File: config.mk
export PLATFORM = asap7
export DESIGN_NAME = forwarding_scoreboard
export DESIGN_NICKNAME = d
export VERILOG_FILES = /design/src/rtl/forwarding_scoreboard_pkg.sv /design/src/rtl/forwarding_scoreboard_fwd_select.sv /design/src/rtl/forwarding_scoreboard.sv
export SDC_FILE = /design/constraint.sdc
export NUM_CORES = 1
export LEC_CHECK = 0
export ABC_AREA = 1
export BUFFER_PORTS_ARGS = -buffer_cell BUFx4_ASAP7_75t_R
export CORE_MARGIN = 3
export CORE_UTILIZATION = 45
export CORNER = TC
export CTS_CLUSTER_SIZE = 20
export DETAILED_ROUTE_END_ITERATION = 8
export PLACE_DENSITY = 0.67
export SLEW_MARGIN = 15
export SYNTH_ARGS = -nofsm -noshare
export SYNTH_HDL_FRONTEND = slang
export SYNTH_SLANG_ARGS = --single-unit
File: constraint.sdc
# times in ps, capacitances in fF
create_clock -name clk_i -period 395 [get_ports clk_i]
set_input_delay 79 -clock clk_i [delete_from_list [all_inputs] [get_ports clk_i]]
set_output_delay 79 -clock clk_i [all_outputs]
set_load 2 [all_outputs]
File: src/rtl/forwarding_scoreboard_pkg.sv
// rtl/forwarding_scoreboard_pkg.sv - shared CPU constants and forwarding select encodings
package forwarding_scoreboard_pkg;

    localparam int NREG_DEFAULT   = 32;
    localparam int MAXLAT_DEFAULT = 8;

    typedef enum logic [1:0] {
        SEL_RF  = 2'b00,
        SEL_WB  = 2'b01,
        SEL_MEM = 2'b10,
        SEL_LL  = 2'b11
    } fwd_sel_e;

endpackage

File: src/rtl/forwarding_scoreboard_fwd_select.sv
// rtl/forwarding_scoreboard_fwd_select.sv - per-operand EX forwarding mux select
module fwd_select
    import forwarding_scoreboard_pkg::*;
#(
    parameter  int NREG = NREG_DEFAULT,
    localparam int AW   = $clog2(NREG)
) (
    input  logic [AW-1:0]   ex_rs,
    input  logic            mem_regwrite,
    input  logic [AW-1:0]   mem_rd,
    input  logic            wb_regwrite,
    input  logic [AW-1:0]   wb_rd,
    input  logic [NREG-1:0] ll_ready,
    output logic [1:0]      sel
);

    // Youngest producer wins: MEM, then the LL result bus, then WB, else regfile
    always_comb begin
        sel = SEL_RF;
        if (mem_regwrite && (mem_rd != '0) && (mem_rd == ex_rs)) begin
            sel = SEL_MEM;
        end else if (ll_ready[ex_rs]) begin
            sel = SEL_LL;
        end else if (wb_regwrite && (wb_rd != '0) && (wb_rd == ex_rs)) begin
            sel = SEL_WB;
        end
    end

endmodule

File: src/rtl/forwarding_scoreboard.sv
// rtl/forwarding_scoreboard.sv - hazard scoreboard with load-use and long-latency tracking
module forwarding_scoreboard
    import forwarding_scoreboard_pkg::*;
#(
    parameter  int NREG   = NREG_DEFAULT,
    parameter  int MAXLAT = MAXLAT_DEFAULT,
    localparam int AW     = $clog2(NREG),
    localparam int LW     = $clog2(MAXLAT + 1)
) (
    input  logic            clk_i,
    input  logic            rst_i,
    input  logic [AW-1:0]   id_rs1_i,
    input  logic [AW-1:0]   id_rs2_i,
    input  logic [AW-1:0]   ex_rs1_i,
    input  logic [AW-1:0]   ex_rs2_i,
    input  logic            ex_memread_i,
    input  logic [AW-1:0]   ex_rd_i,
    input  logic            mem_regwrite_i,
    input  logic [AW-1:0]   mem_rd_i,
    input  logic            wb_regwrite_i,
    input  logic [AW-1:0]   wb_rd_i,
    input  logic            issue_valid_i,
    input  logic [AW-1:0]   issue_rd_i,
    input  logic [LW-1:0]   issue_lat_i,
    output logic [1:0]      fa_o,
    output logic [1:0]      fb_o,
    output logic            stall_o,
    output logic [NREG-1:0] busy_o
);

    // cnt[r] counts down to the cycle r's LL result is on the bus (cnt == 1)
    logic [LW-1:0]   cnt [NREG];
    logic [LW-1:0]   issue_lat_eff;
    logic [NREG-1:0] ll_ready;
    logic            load_use;
    logic            ll_use;
    logic            issue_use;

    // A zero latency still needs one cycle on the bus; anything longer saturates
    always_comb begin
        issue_lat_eff = issue_lat_i;
        if (issue_lat_i == '0) begin
            issue_lat_eff = LW'(1);
        end else if (issue_lat_i > LW'(MAXLAT)) begin
            issue_lat_eff = LW'(MAXLAT);
        end
    end

    // Countdown per register; a new issue to the same rd replaces the old one
    always_ff @(posedge clk_i or posedge rst_i) begin
        if (rst_i) begin
            for (int r = 0; r < NREG; r++) begin
                cnt[r] <= '0;
            end
        end else begin
            cnt[0] <= '0;
            for (int r = 1; r < NREG; r++) begin
                if (issue_valid_i && (issue_rd_i == AW'(r))) begin
                    cnt[r] <= issue_lat_eff;
                end else if (cnt[r] != '0) begin
                    cnt[r] <= cnt[r] - LW'(1);
                end
            end
        end
    end

    // Pending and on-the-bus flags, decoded straight from the counters
    always_comb begin
        for (int r = 0; r < NREG; r++) begin
            busy_o[r]   = (cnt[r] != '0);
            ll_ready[r] = (cnt[r] == LW'(1));
        end
    end

    // Stall when ID would reach EX before its producer can be forwarded
    always_comb begin
        load_use  = ex_memread_i && (ex_rd_i != '0) &&
                    ((ex_rd_i == id_rs1_i) || (ex_rd_i == id_rs2_i));
        ll_use    = ((id_rs1_i != '0) && (32'(cnt[id_rs1_i]) >= 32'd3)) ||
                    ((id_rs2_i != '0) && (32'(cnt[id_rs2_i]) >= 32'd3));
        issue_use = issue_valid_i && (issue_rd_i != '0) &&
                    ((issue_rd_i == id_rs1_i) || (issue_rd_i == id_rs2_i)) &&
                    (32'(issue_lat_eff) >= 32'd2);
        stall_o   = load_use || ll_use || issue_use;
    end

    fwd_select #(.NREG(NREG)) u_fwd_a (
        .ex_rs        (ex_rs1_i),
        .mem_regwrite (mem_regwrite_i),
        .mem_rd       (mem_rd_i),
        .wb_regwrite  (wb_regwrite_i),
        .wb_rd        (wb_rd_i),
        .ll_ready     (ll_ready),
        .sel          (fa_o)
    );

    fwd_select #(.NREG(NREG)) u_fwd_b (
        .ex_rs        (ex_rs2_i),
        .mem_regwrite (mem_regwrite_i),
        .mem_rd       (mem_rd_i),
        .wb_regwrite  (wb_regwrite_i),
        .wb_rd        (wb_rd_i),
        .ll_ready     (ll_ready),
        .sel          (fb_o)
    );

endmodule

=== After elaboration in Yosys (flattened, before gate mapping) ===
Index checks and enable logic that the tools add are counted.

* Equality and inequality tests: 70
* Bitwise operators: 2
* Add/subtract/negate cells: 31
* Mux-type cells: 80
* Reduce and logical (&&, ||, !) cells: 118
* Magnitude comparators: 8

{| class="wikitable"
|+ Operators with widths
! kind !! number
|-
| 4-bit two-way mux || 68
|-
| 4-bit by 1-bit == test with 1-bit output, second input constant || 31
|-
| 4-bit nonzero test || 31
|-
| 4-bit by 1-bit subtractor with 4-bit output, second input constant || 31
|-
| 5-bit == test, second input constant || 16
|-
| 2-bit nonzero test || 31
|-
| 1-bit logical AND || 44
|-
| 4-bit binary-select mux with 5-bit select || 2
|-
| 5-bit by 4-bit == test with 1-bit output, second input constant || 8
|-
| 5-bit == test || 8
|-
| 5-bit nonzero test || 6
|-
| 5-bit by 3-bit == test with 1-bit output, second input constant || 4
|-
| 4-bit by 2-bit >= comparator with 1-bit output, second input constant || 3
|-
| 6-bit >= comparator, second input constant || 2
|-
| 5-bit by 6-bit < comparator with 1-bit output, second input constant || 2
|-
| 5-bit inverter with 6-bit output || 2
|-
| 1-bit binary-select mux with 5-bit select || 2
|-
| 5-bit by 2-bit == test with 1-bit output, second input constant || 2
|-
| 2-bit two-way mux || 4
|-
| 5-bit by 1-bit == test with 1-bit output, second input constant || 1
|-
| 1-bit logical OR || 5
|-
| 4-bit > comparator, second input constant || 1
|-
| 4-bit logical NOT || 1
|-
| 1-bit two-way mux || 4
|}

* Flip-flop bits (word level): 124
* Output and inout port bits: 37
* Input port bits: 50
* Word-level logic and storage cells: 340

=== Logic depth before layout (Yosys ltp) ===
* Word-level depth: 9
* Depth in mapped cells: 11

=== Hierarchy ===
From an unflattened synthesis, not the netlist that was laid out.

* Cells, all modules: 1343
* Area total of the unflattened synthesis: 158.689 µm²

{| class="wikitable"
|+ By module, submodules not included
! module !! times used !! cells each !! area each (µm²)
|-
| forwarding_scoreboard || 1 || 1119 || 137.285
|-
| fwd_select || 2 || 112 || 10.702
|}

=== Least setup slack after synthesis ===
No wires, ideal clock.

* Path type: input-to-output
* From: input ex_rs1_i[1]
* To: output fa_o[1]
* Data arrival time: 250.5 ps
* Path slack: 65.5 ps
* Stages: 9
* Cells stage by stage: BUFx6f > NOR2x2 > INVx2 > AO21x1 > NAND3x1 > OAI21x1 > OAI21x1 > NOR2x1 > OR3x1

* Longest elaborated chain between the ends: 4
* Elaborated cells on any way between the ends: 6
* Those cells by class: eq/ne (1); mux (4); reduce/logical (1)

{| class="wikitable"
|+ RTL lines
! item !! line !! text
|-
| start: declaration || forwarding_scoreboard.sv:14 || <nowiki>input logic [AW-1:0] ex_rs1_i,</nowiki>
|-
| 1-bit binary-select mux with 5-bit select || forwarding_scoreboard_fwd_select.sv:22 || <nowiki>end else if (ll_ready[ex_rs]) begin</nowiki>
|-
| 1-bit two-way mux (implied by the code) || forwarding_scoreboard_fwd_select.sv:22 ||
|-
| 2-bit two-way mux || forwarding_scoreboard_fwd_select.sv:22 ||
|-
| 2-bit two-way mux * || forwarding_scoreboard_fwd_select.sv:20 || <nowiki>if (mem_regwrite && (mem_rd != '0) && (mem_rd == ex_rs)) begin</nowiki>
|-
| end: declaration || forwarding_scoreboard.sv:25 || <nowiki>output logic [1:0] fa_o,</nowiki>
|}

Mark *: on every way between the ends. The rest lies on a longest branch, timed or not. The select of a mux whose other input is x is not followed.

=== Final worst setup path ===
* From: register cnt[93] (netlist name)
* To: output stall_o

* Longest elaborated chain between the ends: 8
* Elaborated cells on any way between the ends: 13
* Those cells by class: order compare (2); mux (6); reduce/logical (5)

{| class="wikitable"
|+ RTL lines
! item !! line !! text
|-
| start: declaration || forwarding_scoreboard.sv:32 || <nowiki>logic [LW-1:0] cnt [NREG];</nowiki>
|-
| start signal: indexed assignment || forwarding_scoreboard.sv:59 || <nowiki>cnt[r] <= issue_lat_eff;</nowiki>
|-
| start signal: indexed assignment || forwarding_scoreboard.sv:61 || <nowiki>cnt[r] <= cnt[r] - LW'(1);</nowiki>
|-
| 4-bit binary-select mux with 5-bit select (on tied branches) || forwarding_scoreboard.sv:79, forwarding_scoreboard.sv:80 ||
|-
| 4-bit two-way mux (on tied branches) (2 in a row) || forwarding_scoreboard.sv:79, forwarding_scoreboard.sv:80 ||
|-
| 4-bit by 2-bit >= comparator with 1-bit output (on tied branches) || forwarding_scoreboard.sv:79, forwarding_scoreboard.sv:80 ||
|-
| 1-bit logical AND (on tied branches) || forwarding_scoreboard.sv:79, forwarding_scoreboard.sv:80 ||
|-
| 1-bit logical OR * || forwarding_scoreboard.sv:79 || <nowiki>ll_use = ((id_rs1_i != '0) && (32'(cnt[id_rs1_i]) >= 32'd3)) ||</nowiki>
|-
| 1-bit logical OR * (2 in a row) || forwarding_scoreboard.sv:84 || <nowiki>stall_o = load_use || ll_use || issue_use;</nowiki>
|-
| end: declaration || forwarding_scoreboard.sv:27 || <nowiki>output logic stall_o,</nowiki>
|}

Marks and branches as above.

==> impl_metrics.json <==
{
  "max_clock_freq_ghz": 2.352,
  "clk_root_buffer_cell": "BUFx4",
  "vdd.ir_drop.worst_mv": 3.948,
  "largest_register": "cnt",
  "ys_async_sr_fraction_pct": 100.0,
  "htree_num_levels": 4,
  "antenna-diode-count": 0,
  "initial_utilization_pct": 46.14,
  "post-route-cell-area_um2": 193.5,
  "power.density_nw_per_um2": 14730,
  "combPwrFrac_pct": 62.8,
  "cts_buffer_depth": 2,
  "rsz_0062_raised_after_global_routing": "true",
  "detailed_place.area_um2": 181.4,
  "tritoncts": "built",
  "synth.cell_area_um2": 163.4,
  "initialDrtViolationCount": 304,
  "dr_total_vias": 13430,
  "synth.distinct_cells": 43,
  "number_of_global_route_vias_before_repair": 11880,
  "tightestPinTransition_ps": 122.1,
  "area_of_the_die_um2": 627.7,
  "worst_skew_pair.late_latency_ps": 88,
  "relSlewSlack_pct": 61.83,
  "power.static_leakage_uw": 0.1450,
  "violated_checks": "negative setup slack",
  "switching_fraction_pct": 42.37,
  "dpl.cell_count": 1699,
  "hpwl_um": 3690,
  "crit_path_start_kind": "flop",
  "p_r_area_growth_vs_syn_pct": 18.41,
  "largest_reg_flops": 124,
  "post_drt_wl_per_cell_um": 2.601,
  "firstDrtPassIters": 4,
  "cell_internal_pwr_uw": 1642,
  "post-route-min-period_ps": 425.1,
  "route.final.wire_length_um": 4679,
  "cap_viol_max_count": 0,
  "avgSynthCellArea_um2": 0.1208,
  "critical_path.reg2reg.startpoint": "cnt[112]",
  "largest_registers": "cnt x124",
  "post_synth_xor_area_fraction_pct": 5.399,
  "row_count": 69,
  "post_synth_and_or_nand_nor_area_fraction_pct": 29.04,
  "numCtsBuffers": 17,
  "grt_start_max_net_pins": 47,
  "critPathArrivalTime_ps": 346,
  "largest_family_of_logic_cells_by_synthesized_area": "simple AND/OR/NAND/NOR gates",
  "yosys_warnings": 1,
  "synth-seq-cells": 124,
  "synth_ff_type": "DFFASRHQNx1",
  "die_width_um": 25.05,
  "crit-reg2reg-capture": "cnt[112]",
  "switchingPower_uw": 1207,
  "worstSetupPathType": "flop to output port",
  "die_height_um": 25.05,
  "share_clk_of_total_power_pct": 14.1,
  "io_pins": 87,
  "io_buffer_count": 85,
  "synth_compound_gate_area_share_pct": 28.34,
  "grt_first_pass_wirelength_um": 6942,
  "cp.required_ps": 316,
  "globalRoute.totalOverflow": 0,
  "min_period_over_period_pct": 107.6,
  "share_of_cells_above_drive_strength_1_pct": 32.63,
  "track_usage_pct": 8.928,
  "worst_setup_hold_path_clk_slew_ps": 16,
  "r2r_slack_ps": 161,
  "avgViaCountPerCell": 7.465,
  "antenna_violating_nets_post_route": 0,
  "finish.net_count": 1698,
  "pwr-share-seq_pct": 23.1,
  "synth_top_area_cell": "DFFASRHQNx1",
  "final_cells": 1799,
  "crit_path_end_kind": "output port",
  "commonest_cells_after_routing_fill_and_taps_aside": "NOR2x1, AO21x1, INVx1",
  "synth_area_leaders": "DFFASRHQNx1, NOR2x1, AO21x1, AND2x2, NAND2x1",
  "post_synthesis_sequential_area_ratio_pct": 28.77,
  "yosys.area.top_type_share_pct": 28.77,
  "post-route-drc-count": 0,
  "setup_violations": 5,
  "floorplan.core_area_um2": 354.1,
  "synth_fa_ha_area_share_pct": 0,
  "numClockSinks": 124,
  "layout.cells.most_common": "NOR2x1",
  "setup_ws_ps": -30.10,
  "skew_ps": 5.527,
  "run_status": "complete, but fails checks",
  "finalHoldViolCount": 0,
  "worstPathMaxFanout": 3,
  "globalplace.congestion": 0.6326,
  "holdCritPathClass": "input pin to asynchronous set/reset pin",
  "critPathLaunch": "cnt[93]",
  "number_of_cells_traversed_by_the_worst_register_to_register_path": 6,
  "timing_max_transition_violations_final": 0,
  "number_of_instances_in_the_synthesized_netlist": 1352
}
-- final cells by class --
| type | count | area, um^2 |
|---|---|---|
| clock buffer | 21 | 4.097 |
| clock inverter | 11 | 1.021 |
| fill | 1961 | 160.7 |
| inverter | 171 | 8.252 |
| multi-input combinational | 997 | 103.0 |
| sequential | 124 | 47.01 |
| tap | 138 | 4.024 |
| tie | 125 | 5.468 |
| timing repair buffer | 212 | 20.56 |
-- power by group through the flow --
stage | Clock [uW] | Combinational (uW) | Sequential [uW]
3_5_place_dp | 0 | 1590 | 706
6_report | 401 | 1790 | 659
2_1_floorplan | 0 | 1300 | 661
4_1_cts | 403 | 1750 | 660
5_1_grt | 417 | 1870 | 667
3_3_place_gp | 0 | 1580 | 704
-- critical path: stages (launching register included) --
cell and delay [ps]:
DFFASRHQNx1 80, INVx2 20, NAND2x1 19, AO21x1 28, NAND3x1 19, AOI21x1 14, NAND2x1 15, OAI21x1 15
NAND3x1 20, BUFx4f 24
-- cell families (layout without fill, tap and decap cells) --
kind of cell | Yosys count | in the layout
buffers and inverters | 229 | 415
other | 2 | 125
AND/OR/NAND/NOR | 515 | 515
flip-flops | 124 | 124
XOR/XNOR | 55 | 55
AO/OA/AOI/OAI | 427 | 427
-- per-layer routing --
layer	GRT usage, %	vias up	wire, um
M5	1.810	2	119
M6	0	0	0
M7	0	-	0
M1	-	4945	-
M4	3.508	94	681
M2	20.93	7433	1702
M3	17.18	955	2177
-- cell usage after synthesis (7+ instances only) --
cell         number
INVx2            18
NAND3x1          13
XOR2x2           48
NOR2x1          173
INVx1           147
AOI211x1         11
AOI21x1          74
NOR2x2            8
XNOR2x2           7
AOI22x1          17
OAI21x1          61
BUFx2            34
OAI22x1          17
AO21x1          154
DFFASRHQNx1     124
AND2x2          100
AND3x1           62
OR3x1            32
AO22x1           11
OA211x2          12
BUFx6f           15
OA21x2           61
NAND2x1          99
-- timing repair --
action,CTS,global route
cloned,0,0
setup buffers,55,13
hold buffers,0,0
gates resized for setup,18,8
setup endpoints to repair,5,5
pin swaps,16,6
-- worst max-delay path by stage --
stage	endpoint	slack (ps)	cells past startpoint
detailed placement	stall_o	1	11
CTS	fa_o[1]	-36	9
finish	stall_o	-30	9
global placement	stall_o	2	11
global route	stall_o	-42	9
floorplan	fa_o[1]	66	9
-- per-stage QoR --
stage	hold WS [ps]	setup TNS [ps]	setup slack [ps]	utilization, %	power [uW]
3_3_place_gp	69.95	0	1.726	51.24	2283
2_1_floorplan	67.77	0	65.54	-	1957
4_1_cts	9.624	-156.5	-35.79	54.22	2812
6_report	13.85	-129.7	-30.10	54.63	2850
5_1_grt	8.342	-205.3	-41.70	54.63	2952
3_5_place_dp	70.40	0	1.218	51.24	2295
(Power assumes the default switching activity.)
